$ cat config.mk
export PLATFORM = asap7
export DESIGN_NAME = muldiv_sequencer_flat
export DESIGN_NICKNAME = d
export VERILOG_FILES = /design/src/rtl/muldiv_sequencer_if.sv /design/src/rtl/muldiv_sequencer.sv /design/src/flat_wrapper.sv
export SDC_FILE = /design/constraint.sdc
export NUM_CORES = 1
export LEC_CHECK = 0
export ABC_AREA = 1
export BUFFER_PORTS_ARGS = -buffer_cell BUFx4_ASAP7_75t_R
export CAP_MARGIN = 40
export CORE_MARGIN = 3
export CORE_UTILIZATION = 50
export CORNER = BC
export CTS_BUF_LIST = BUFx4_ASAP7_75t_R BUFx8_ASAP7_75t_R
export DETAILED_ROUTE_END_ITERATION = 10
export PLACE_DENSITY_LB_ADDON = 0.12
export REMOVE_ABC_BUFFERS = 1
export SYNTH_ARGS = -nofsm -noshare
export SYNTH_HDL_FRONTEND = slang
export SYNTH_HIERARCHICAL = 1
export SYNTH_MINIMUM_KEEP_SIZE = 0
export SYNTH_SLANG_ARGS = --single-unit
$ cat constraint.sdc
# times in ps, capacitances in fF
create_clock -name clk -period 480 [get_ports clk]
set_clock_uncertainty 5 [all_clocks]
set_input_delay 96 -clock clk [delete_from_list [all_inputs] [get_ports clk]]
set_output_delay 96 -clock clk [all_outputs]
set_load 10 [all_outputs]
$ cat src/rtl/muldiv_sequencer_if.sv
// Handshake and HI/LO bus between the EX-stage pipeline and the multiply/divide sequencer.
interface muldiv_sequencer_if #(
  parameter int WIDTH = 32
);
  logic             start;
  logic [1:0]       op;
  logic [WIDTH-1:0] rs_val;
  logic [WIDTH-1:0] rt_val;
  logic             abort;
  logic             wr_hi;
  logic             wr_lo;
  logic [WIDTH-1:0] wr_data;
  logic             busy;
  logic             done;
  logic             div_by_zero;
  logic [WIDTH-1:0] hi;
  logic [WIDTH-1:0] lo;

  modport master (
    output start, op, rs_val, rt_val, abort, wr_hi, wr_lo, wr_data,
    input  busy, done, div_by_zero, hi, lo
  );

  modport slave (
    input  start, op, rs_val, rt_val, abort, wr_hi, wr_lo, wr_data,
    output busy, done, div_by_zero, hi, lo
  );
endinterface

$ cat src/rtl/muldiv_sequencer.sv
// MULT/MULTU/DIV/DIVU sequencer with HI/LO; shift-add multiply and restoring divide
// over one shared carry-lookahead adder, fixed 36-cycle latency.
//
// state  | meaning
// IDLE   | waiting for start; MTHI/MTLO writes accepted; |rs| taken here
// PREP   | |rt| taken, result signs recorded
// RUN    | 32 add-shift (mul) or trial-subtract (div) iterations
// FIX_LO | conditional negate of lo half, carry saved
// FIX_HI | conditional negate of hi half, HI/LO loaded
// DONE   | done pulse, HI/LO hold the result

module carry_lookahead_adder_32bit #(
  parameter int WIDTH = 32
) (
  input  logic [WIDTH-1:0] a,
  input  logic [WIDTH-1:0] b,
  input  logic             cin,
  output logic [WIDTH-1:0] sum,
  output logic             cout
);
  localparam int NG = WIDTH / 4;

  logic [WIDTH-1:0] g, p, c;
  logic             carry;
  logic             gg, pg;

  assign g = a & b;
  assign p = a ^ b;

  // 4-bit lookahead groups chained by group generate/propagate
  always_comb begin
    c     = '0;
    carry = cin;
    gg    = 1'b0;
    pg    = 1'b0;
    for (int k = 0; k < NG; k++) begin
      c[4*k]   = carry;
      c[4*k+1] = g[4*k] | (p[4*k] & carry);
      c[4*k+2] = g[4*k+1] | (p[4*k+1] & g[4*k]) | (p[4*k+1] & p[4*k] & carry);
      c[4*k+3] = g[4*k+2] | (p[4*k+2] & g[4*k+1]) | (p[4*k+2] & p[4*k+1] & g[4*k])
               | (p[4*k+2] & p[4*k+1] & p[4*k] & carry);
      gg = g[4*k+3] | (p[4*k+3] & g[4*k+2]) | (p[4*k+3] & p[4*k+2] & g[4*k+1])
         | (p[4*k+3] & p[4*k+2] & p[4*k+1] & g[4*k]);
      pg = p[4*k+3] & p[4*k+2] & p[4*k+1] & p[4*k];
      carry = gg | (pg & carry);
    end
  end

  assign sum  = p ^ c;
  assign cout = carry;
endmodule

module muldiv_sequencer #(
  parameter int WIDTH = 32
) (
  input  logic                clk,
  input  logic                reset,
  muldiv_sequencer_if.slave   bus
);
  localparam int CW = $clog2(WIDTH);

  typedef enum logic [2:0] {
    S_IDLE, S_PREP, S_RUN, S_FIX_LO, S_FIX_HI, S_DONE
  } state_t;

  state_t           state_q, state_d;
  logic [CW-1:0]    cnt_q, cnt_d;
  logic [1:0]       op_q, op_d;
  logic [WIDTH-1:0] a_q, a_d, acc_q, acc_d, mq_q, mq_d, hi_q, hi_d, lo_q, lo_d;
  logic             rs_neg_q, rs_neg_d, neg_lo_q, neg_lo_d, neg_hi_q, neg_hi_d;
  logic             carry_q, carry_d, dz_q, dz_d;

  logic [WIDTH-1:0] add_a, add_b, add_sum;
  logic             add_cin, add_cout;
  logic [WIDTH-1:0] rs_abs, prep_src;
  logic             rs_neg, prep_neg, keep;

  carry_lookahead_adder_32bit #(.WIDTH(WIDTH)) u_add (
    .a(add_a), .b(add_b), .cin(add_cin), .sum(add_sum), .cout(add_cout)
  );

  always_comb begin
    state_d  = state_q;
    cnt_d    = cnt_q;
    op_d     = op_q;
    a_d      = a_q;
    acc_d    = acc_q;
    mq_d     = mq_q;
    hi_d     = hi_q;
    lo_d     = lo_q;
    rs_neg_d = rs_neg_q;
    neg_lo_d = neg_lo_q;
    neg_hi_d = neg_hi_q;
    carry_d  = carry_q;
    dz_d     = dz_q;
    add_a    = '0;
    add_b    = '0;
    add_cin  = 1'b0;
    rs_neg   = bus.op[0] & bus.rs_val[WIDTH-1];
    rs_abs   = bus.rs_val;
    prep_src = op_q[1] ? a_q : mq_q;
    prep_neg = op_q[0] & prep_src[WIDTH-1];
    keep     = 1'b0;

    case (state_q)
      S_IDLE: begin
        add_a   = ~bus.rs_val;
        add_cin = 1'b1;
        if (rs_neg) rs_abs = add_sum;
        if (bus.wr_hi) hi_d = bus.wr_data;
        if (bus.wr_lo) lo_d = bus.wr_data;
        if (bus.start) begin
          op_d     = bus.op;
          rs_neg_d = rs_neg;
          dz_d     = bus.op[1] & (bus.rt_val == '0);
          acc_d    = '0;
          cnt_d    = '0;
          carry_d  = 1'b0;
          // divide keeps the dividend in mq and the divisor in a
          if (bus.op[1]) begin
            mq_d = rs_abs;
            a_d  = bus.rt_val;
          end else begin
            a_d  = rs_abs;
            mq_d = bus.rt_val;
          end
          state_d = S_PREP;
        end
      end
      S_PREP: begin
        add_a   = ~prep_src;
        add_cin = 1'b1;
        if (prep_neg) begin
          if (op_q[1]) a_d = add_sum;
          else         mq_d = add_sum;
        end
        // divide-by-zero keeps the all-ones quotient; remainder returns to rs_val
        neg_lo_d = (rs_neg_q ^ prep_neg) & ~dz_q;
        neg_hi_d = op_q[1] ? rs_neg_q : (rs_neg_q ^ prep_neg);
        state_d  = S_RUN;
      end
      S_RUN: begin
        if (op_q[1]) begin
          add_a   = {acc_q[WIDTH-2:0], mq_q[WIDTH-1]};
          add_b   = ~a_q;
          add_cin = 1'b1;
          // bit shifted out of acc makes the trial value exceed any divisor
          keep    = acc_q[WIDTH-1] | add_cout;
          acc_d   = keep ? add_sum : add_a;
          mq_d    = {mq_q[WIDTH-2:0], keep};
        end else begin
          add_a = acc_q;
          add_b = mq_q[0] ? a_q : '0;
          acc_d = {add_cout, add_sum[WIDTH-1:1]};
          mq_d  = {add_sum[0], mq_q[WIDTH-1:1]};
        end
        cnt_d = cnt_q + CW'(1);
        if (cnt_q == CW'(WIDTH - 1)) state_d = S_FIX_LO;
      end
      S_FIX_LO: begin
        add_a   = ~mq_q;
        add_cin = 1'b1;
        if (neg_lo_q) mq_d = add_sum;
        carry_d = add_cout;
        state_d = S_FIX_HI;
      end
      S_FIX_HI: begin
        add_a   = ~acc_q;
        add_cin = op_q[1] ? 1'b1 : carry_q;
        if (!bus.abort) begin
          hi_d = neg_hi_q ? add_sum : acc_q;
          lo_d = mq_q;
        end
        state_d = S_DONE;
      end
      S_DONE:  state_d = S_IDLE;
      default: state_d = S_IDLE;
    endcase

    if (bus.abort) state_d = S_IDLE;
  end

  always_ff @(posedge clk) begin
    if (reset) begin
      state_q  <= S_IDLE;
      cnt_q    <= '0;
      op_q     <= '0;
      a_q      <= '0;
      acc_q    <= '0;
      mq_q     <= '0;
      hi_q     <= '0;
      lo_q     <= '0;
      rs_neg_q <= 1'b0;
      neg_lo_q <= 1'b0;
      neg_hi_q <= 1'b0;
      carry_q  <= 1'b0;
      dz_q     <= 1'b0;
    end else begin
      state_q  <= state_d;
      cnt_q    <= cnt_d;
      op_q     <= op_d;
      a_q      <= a_d;
      acc_q    <= acc_d;
      mq_q     <= mq_d;
      hi_q     <= hi_d;
      lo_q     <= lo_d;
      rs_neg_q <= rs_neg_d;
      neg_lo_q <= neg_lo_d;
      neg_hi_q <= neg_hi_d;
      carry_q  <= carry_d;
      dz_q     <= dz_d;
    end
  end

  assign bus.busy        = (state_q == S_PREP) || (state_q == S_RUN) ||
                           (state_q == S_FIX_LO) || (state_q == S_FIX_HI);
  assign bus.done        = (state_q == S_DONE);
  assign bus.div_by_zero = (state_q == S_DONE) & dz_q;
  assign bus.hi          = hi_q;
  assign bus.lo          = lo_q;
endmodule
$ cat src/flat_wrapper.sv
// flat-port wrapper written by rule: the top's interface ports become plain ports
module muldiv_sequencer_flat 
#(
  parameter int WIDTH = 32
)
  (clk, reset, bus_start, bus_op, bus_rs_val, bus_rt_val, bus_abort, bus_wr_hi, bus_wr_lo, bus_wr_data, bus_busy, bus_done, bus_div_by_zero, bus_hi, bus_lo);
  muldiv_sequencer_if #(.WIDTH(WIDTH)) bus_i ();
  input  logic clk;
  input  logic reset;
  input wire logic [$bits(bus_i.start)-1:0] bus_start;
  input wire logic [$bits(bus_i.op)-1:0] bus_op;
  input wire logic [$bits(bus_i.rs_val)-1:0] bus_rs_val;
  input wire logic [$bits(bus_i.rt_val)-1:0] bus_rt_val;
  input wire logic [$bits(bus_i.abort)-1:0] bus_abort;
  input wire logic [$bits(bus_i.wr_hi)-1:0] bus_wr_hi;
  input wire logic [$bits(bus_i.wr_lo)-1:0] bus_wr_lo;
  input wire logic [$bits(bus_i.wr_data)-1:0] bus_wr_data;
  output wire logic [$bits(bus_i.busy)-1:0] bus_busy;
  output wire logic [$bits(bus_i.done)-1:0] bus_done;
  output wire logic [$bits(bus_i.div_by_zero)-1:0] bus_div_by_zero;
  output wire logic [$bits(bus_i.hi)-1:0] bus_hi;
  output wire logic [$bits(bus_i.lo)-1:0] bus_lo;
  assign bus_i.start = bus_start;
  assign bus_i.op = bus_op;
  assign bus_i.rs_val = bus_rs_val;
  assign bus_i.rt_val = bus_rt_val;
  assign bus_i.abort = bus_abort;
  assign bus_i.wr_hi = bus_wr_hi;
  assign bus_i.wr_lo = bus_wr_lo;
  assign bus_i.wr_data = bus_wr_data;
  assign bus_busy = bus_i.busy;
  assign bus_done = bus_i.done;
  assign bus_div_by_zero = bus_i.div_by_zero;
  assign bus_hi = bus_i.hi;
  assign bus_lo = bus_i.lo;
  muldiv_sequencer #(.WIDTH(WIDTH)) u_core (.clk(clk), .reset(reset), .bus(bus_i));
endmodule
## After elaboration in Yosys (flattened, before gate mapping)

Index checks and enable logic that the tools add are counted.

| operators by class | value |
|---|---|
| $add $sub $neg | 1 |
| eq/ne operators | 15 |
| multiplexer cells | 41 |
| bitwise operators | 224 |
| reduce and logical (&&, ||, !) cells | 20 |

Operator list:

| cell | number |
|---|---|
| two-way mux 32 bit | 24 |
| case mux 32 bit (2 select lines) | 4 |
| inverter 32 bit | 5 |
| case mux 32 bit (5 select lines) | 1 |
| AND 1 bit | 133 |
| case mux 32 bit (4 select lines) | 1 |
| OR 1 bit | 81 |
| XOR 32 bit | 2 |
| AND 32 bit | 1 |
| logical NOT 32 bit | 1 |
| case mux 3 bit (5 select lines) | 1 |
| inequality test 2 bit (second input constant) | 5 |
| case mux 5 bit (2 select lines) | 1 |
| inequality test 2 x 1 -> 1 bit (second input constant) | 4 |
| AND reduction 2 bit | 4 |
| nonzero test 2 bit | 4 |
| equality test 3 x 2 -> 1 bit (second input constant) | 2 |
| equality test 3 bit (second input constant) | 2 |
| two-way mux 3 bit | 2 |
| AND reduction 3 bit | 2 |
| adder 5 x 1 -> 5 bit (second input constant) | 1 |
| equality test 5 bit (second input constant) | 1 |
| two-way mux 5 bit | 1 |
| AND reduction 5 bit | 1 |
| other kinds (12) | 17 |

| storage, ports and cells | value |
|---|---|
| register bits | 175 |
| logic and storage cells | 314 |

## Logic depth before layout (Yosys ltp)

| depth | value |
|---|---|
| word-level depth | 28 |
| mapped depth | 30 |

## Modules after synthesis

The synthesis kept the hierarchy.

Modules (own cells, without submodules):

| module | instances | cells each | area each (µm²) |
|---|---|---|---|
| muldiv_sequencer | 1 | 2160 | 235.657 |
| carry_lookahead_adder_32bit | 1 | 244 | 25.325 |

## Worst setup path after synthesis

OpenSTA, ideal clock, no wires.

| timing path | value |
|---|---|
| path kind | flip-flop to flip-flop |
| start point | register u_core.state_q[1] |
| end point | register u_core.mq_q[25] |
| setup time | 13.9 ps |
| data arrival time | 516.6 ps |
| slack | -55.5 ps |
| stages on the path, launching flop included | 29 |
| buffers on the path | 3 |
| period minus slack after synthesis | 535.5 ps |
| cells stage by stage | DFFHQNx1 > BUFx4f > INVx1 > NOR2x1 > BUFx3 > BUFx2 > OAI21x1 > AND3x1 > OAI21x1 > FAx1 > INVx4 > NOR2x2 > INVx2 > AOI21x1 > OAI21x1 > NAND2x2 > AOI21x1 > OAI21x1 > AOI21x1 > OAI21x1 > NAND2x2 > FAx1 > FAx1 > INVx1 > NAND2x1 > AOI21x1 > OAI21x1 > NAND2x2 > AOI21x1 |

| on the way | value |
|---|---|
| elaborated cells between the ends (all ways) | 93 |

RTL lines:

| element | RTL line | source |
|---|---|---|
| start: declaration | muldiv_sequencer.sv:66 | `state_t state_q, state_d;` |
| start signal: assignment | muldiv_sequencer.sv:199 | `state_q <= state_d;` |
| equality test 3 bit, or another cell as far along | muldiv_sequencer.sv:105 | `case (state_q)` |
| case mux 32 bit (5 select lines) (*) | muldiv_sequencer.sv:105 |  |
| via u_core.add_a[0] | muldiv_sequencer.sv:73 | `logic [WIDTH-1:0] add_a, add_b, add_sum;` |
| AND 32 bit / XOR 32 bit (equally long branches) | muldiv_sequencer.sv:27, muldiv_sequencer.sv:28 |  |
| AND 1 bit (on tied branches) | muldiv_sequencer.sv:43, muldiv_sequencer.sv:44 |  |
| OR 1 bit / AND 1 bit (equally long branches) | muldiv_sequencer.sv:43, muldiv_sequencer.sv:45 |  |
| OR 1 bit (*) | muldiv_sequencer.sv:45 | `carry = gg \| (pg & carry);` |
| AND 1 bit (*) | muldiv_sequencer.sv:45 |  |
| (+9 left out) | - |  |
| AND 1 bit (*) | muldiv_sequencer.sv:38 | `c[4*k+1] = g[4*k] \| (p[4*k] & carry);` |
| OR 1 bit (*) | muldiv_sequencer.sv:38 |  |
| XOR 32 bit (*) | muldiv_sequencer.sv:49 | `assign sum = p ^ c;` |
| via u_core.add_sum[25] | muldiv_sequencer.sv:73 |  |
| two-way mux 32 bit | muldiv_sequencer.sv:109 | `if (rs_neg) rs_abs = add_sum;` |
| two-way mux 32 bit | muldiv_sequencer.sv:120 | `if (bus.op[1]) begin` |
| two-way mux 32 bit | muldiv_sequencer.sv:112 | `if (bus.start) begin` |
| case mux 32 bit (4 select lines) (*) | muldiv_sequencer.sv:105 |  |
| end signal: assignment | muldiv_sequencer.sv:204 | `mq_q <= mq_d;` |
| end: declaration | muldiv_sequencer.sv:69 | `logic [WIDTH-1:0] a_q, a_d, acc_q, acc_d, mq_q, mq_d, hi_q, hi_d, lo_q, lo_d;` |

Mark *: on every way through the listed nets, which the timed path passes. The rest lies on a longest branch. The select of a mux whose other input is x is not followed.
A chain may end at the register's enable or synchronous reset.

## Worst setup path in the final report

| timing path | value |
|---|---|
| start point | register u_core.state_q[0] |
| end point | register u_core.mq_q[25] |

| on the way | value |
|---|---|
| elaborated cells between the ends (all ways) | 93 |

RTL lines:

| element | RTL line | source |
|---|---|---|
| equality test 3 bit, or another cell as far along | muldiv_sequencer.sv:105 |  |
| case mux 32 bit (5 select lines) (*) | muldiv_sequencer.sv:105 |  |
| via u_core.add_a[11] | muldiv_sequencer.sv:73 |  |
| XOR 32 bit | muldiv_sequencer.sv:28 | `assign p = a ^ b;` |
| AND 1 bit (on tied branches) | muldiv_sequencer.sv:42, muldiv_sequencer.sv:43, muldiv_sequencer.sv:44 |  |
| OR 1 bit, or another cell as far along (2 in a row) | muldiv_sequencer.sv:42 | `gg = g[4*k+3] \| (p[4*k+3] & g[4*k+2]) \| (p[4*k+3] & p[4*k+2] & g[4*k+1])` |
| OR 1 bit / AND 1 bit (equally long branches) | muldiv_sequencer.sv:43, muldiv_sequencer.sv:45 |  |
| OR 1 bit (*) | muldiv_sequencer.sv:45 |  |
| (+6 left out) | - |  |
| AND 1 bit (*) | muldiv_sequencer.sv:38 |  |
| OR 1 bit (*) | muldiv_sequencer.sv:38 |  |
| XOR 32 bit (*) | muldiv_sequencer.sv:49 |  |
| via u_core.add_sum[25] | muldiv_sequencer.sv:73 |  |
| two-way mux 32 bit | muldiv_sequencer.sv:109 |  |
| two-way mux 32 bit | muldiv_sequencer.sv:120 |  |
| two-way mux 32 bit | muldiv_sequencer.sv:112 |  |
| case mux 32 bit (4 select lines) (*) | muldiv_sequencer.sv:105 |  |

Marks and branches as above.

==> summary.txt <==
Finish
  • Nets: around 2800
  • Most frequent cells in the layout: NAND2x1, INVx1, OAI21x1, AOI21x1, AO21x1
  • Antenna Cells: 0
  • Share of layout cells above drive strength 1: 25.95%
  • Fillcell total: 2875
  • Commonest non-fill, non-tap cell in the layout: NAND2x1
  • Synthesis-to-finish area growth: 14.21%

Yosys
  • Cell taking the most area after synthesis: DFFHQNx1
  • Post-Syn Area: between 200 and 300 sq um
  • Register area share after synthesis: 19.55%
  • Post-synthesis cell type count: 41
  • Largest cells by area after synthesis: DFFHQNx1, OAI21x1, AOI21x1
  • Synth Warn #: 34
  • Avg Cell Area, Syn: 0.1086 sq um
  • Synth top area share: 19.55%
  • Register bit count reported by yosys: 175
  • Cells after Synth: about 2400

Critical path
  • R2r startpoint: u_core/state_q[0]
  • Critical path class: reg -> reg
  • Crit path top cell by count: OAI21x1
  • Reg2reg path depth: 23
  • CP Launch Type: flip-flop
  • Arrival time worst endpoint: 521 ps
  • Maximum fanout along the worst path: 30
  • Critical path's top delay family: simple AND/OR/NAND/NOR gates
  • Crit path from: u_core/state_q[0]
  • Crit-path cells: NAND2x2 > NOR2x2 > BUFx10 > AND2x2 > OR4x1 > XNOR2x1 > BUFx6f > OAI21x1 > AO21x1 > NOR2x2 > INVx2 > OAI21x1 > AOI21x1 > OAI21x1 > NAND2x2 > FAx1 > FAx1 > INVx1 > NOR2x1 > AOI21x1 > OAI21x1 > NAND2x2 > AOI21x1
  • Crit path capture type: flip-flop
  • CP max stage cell: DFFHQNx2
  • Worst R2R End: u_core/mq_q[25]
  • CP Data Required Time: 518 ps
  • WP buf/inv: 4
  • Worst path max stage delay: 54 ps
  • Setup slack, reg-to-reg: -2 ps

CTS
  • CTS root buf: BUFx8
  • Clock transition at the registers of the reported paths: 15 ps
  • Clock network latency to the later pin of the worst-skew pair: 54 ps
  • Number of CTS-inserted buffers: 17
  • Clock net sink count: 175
  • CTS tree: built
  • Max clock buf depth: 2
  • Hold buffers post-CTS: 0
  • H-tree depth: 4

Pwr
  • Total power: 1953 uW
  • Power Density: 6554 nW/um^2
  • Peak supply drop: approximately 2900 uV
  • LEAKAGE: ~0.20 uW

Timing
  • Tightest Pin Transition: 412.5 ps
  • Period utilization: 100.4%
  • Final number of setup-violating endpoints: 4
  • Final Worst Setup Slack: -2.131 ps
  • Final Hold Viols: 0
  • Post-layout min period: 482.1 ps
  • Setup TNS: -4.790 ps
  • Unrepaired setup endpoints after global routing: yes
  • Highest clock rate: 2074 MHz
  • Max Slew Vio Count: 27
  • Worst slew margin: -28.91%

Min path
  • Hold path cells: 1
  • Hold worst-path end: u_core/bus.lo[10]
  • Hold WC Path Type: reg -> reg
  • Startpoint of the worst hold path: u_core/bus.lo[10]

Floorplan
  • I/O pin total: 171
  • Die area: 832.1 sq um
  • Row cnt: 83
  • Die height: just under 30 microns
  • Chip width: 28.85 microns
  • Total core area: between 500 and 600 sq um
  • Starting density of the core: 51.10%

Detailed routing
  • Pre-antenna DRT Iters: 3
  • Post-DR wirelength/cell: 2.779 microns
  • Via density: 7.806
  • 1st-iter DRT viols: 283
  • Vias: around 22000
  • Drc violations: 0
  • Drt total wl: 7810 microns
  • Post-route ant nets: 0

Global route
  • Total gr overflow: 0
  • First-pass GRT wire length: 11520 microns
  • Largest net degree at the start of global routing: 59
  • Vias in the first global route: 19780
  • Total Routing Usage GR: 11.15%

Placement
  • HPWL after detailed placement: 5764 microns
  • RD Place Congestion: 0.6004
  • Port Buffers: 170
  • Worst Setup Slack post-DPL: -8.688 ps

Status
  • Failing checks: slew limit, setup timing
  • Outcome: finished, violations left

Run
  • Max cap viols: 0
## cells by family (layout without fill, tap and decap cells)
family          Yosys count  in the layout  synth area share [%]
compound gates          891            891                 37.82
simple gates            756            756                 27.21
buf+inv                 521            761                 11.41
flops                   175            175                 19.55
xor+xnor                 35             35                 2.168
fa+ha+maj                26             26                 1.838
## registers in the layout, summed over array words and instances (netlist names)
signal           count
u_core/a_q          32
u_core/acc_q        32
u_core/bus.hi       32
u_core/bus.lo       32
u_core/mq_q         32
u_core/cnt_q         5
u_core/state_q       3
u_core/op_q          2
u_core/carry_q       1
u_core/dz_q          1
u_core/neg_hi_q      1
u_core/neg_lo_q      1
u_core/rs_neg_q      1
## worst max path at each step
| stage | endpoint | slack (ps) | cells after the start |
|---|---|---|---|
| 2_1_floorplan | u_core/mq_q[0] | -1085 | 23 |
| 3_3_place_gp | u_core/bus.hi[25] | -3 | 25 |
| 3_5_place_dp | u_core/mq_q[25] | -9 | 25 |
| 4_1_cts | u_core/a_q[25] | 0.2 | 24 |
| 5_1_grt | u_core/mq_q[25] | -15 | 24 |
| 6_report | u_core/mq_q[25] | -2 | 23 |
## routing by layer
metal  wire length [microns]  track usage, %  vias up
M7                         0               0        -
M6                         0               0        2
M5                       255           2.693        2
M4                      1026           4.274      160
M3                      3697           22.08     1604
M2                      2830           25.10    11950
M1                         -               -     8217
## where the power goes
part	switching (uW)	leakage [uW]	internal, uW
Clock	237	0.00375	199
Sequential	44.6	0.0285	607
Combinational	538	0.167	328
Total	820	0.199	1130
## synthesized netlist by cell type
library cell	count
NOR3x1	2
XNOR2x2	6
BUFx2	148
AO21x1	195
BUFx3	22
OR2x2	2
AND4x2	1
OA22x2	5
INVx3	2
INVx2	8
AO21x2	1
XNOR2x1	1
AND3x1	93
XOR2x2	26
OAI21x1	310
AO22x1	3
AOI221x1	2
OA21x2	56
NAND3x1	10
DFFHQNx1	175
BUFx4f	4
AOI22x1	8
AND2x2	53
OAI22x1	22
NAND2x1	326
AND4x1	2
AOI21x1	283
AOI211x1	1
BUFx6f	5
FAx1	19
OR4x1	24
NOR2x2	18
OA211x2	5
NAND2x2	40
XOR2x1	2
INVx4	2
MAJx2	7
BUFx12f	3
NAND3x2	1
INVx1	327
NOR2x1	184
## final cells by class
type | count | area [sq um] | area share, %
clock inverter | 12 | 1.050 | 0.3522
sequential | 175 | 51.09 | 17.14
inverter | 339 | 15.31 | 5.136
clock buffer | 20 | 3.426 | 1.150
multi-input combinational | 1708 | 181.1 | 60.74
timing repair buffer | 390 | 41.29 | 13.85
tap | 166 | 4.841 | 1.624
## through the flow
stage               util, %  cell area [sq um]  cells  hold WS (ps)
floorplan                 -              246.3   2222         30.21
global placement      56.35              287.8   2748         30.93
detailed placement    56.60              289.0   2752         31.12
CTS                   57.55              293.9   2787         31.31
global route          58.37              298.1   2810         31.92
finish                58.37              298.1   2810         31.09
## timing repair
item / 4_1_cts / 5_1_grt
gates cloned: 0 / 0
setup endpoints to repair: 42 / 68
resized for setup: 5 / 42
pin swaps: 7 / 57
setup buffers: 4 / 23
Power figures use the tool's default switching activity.
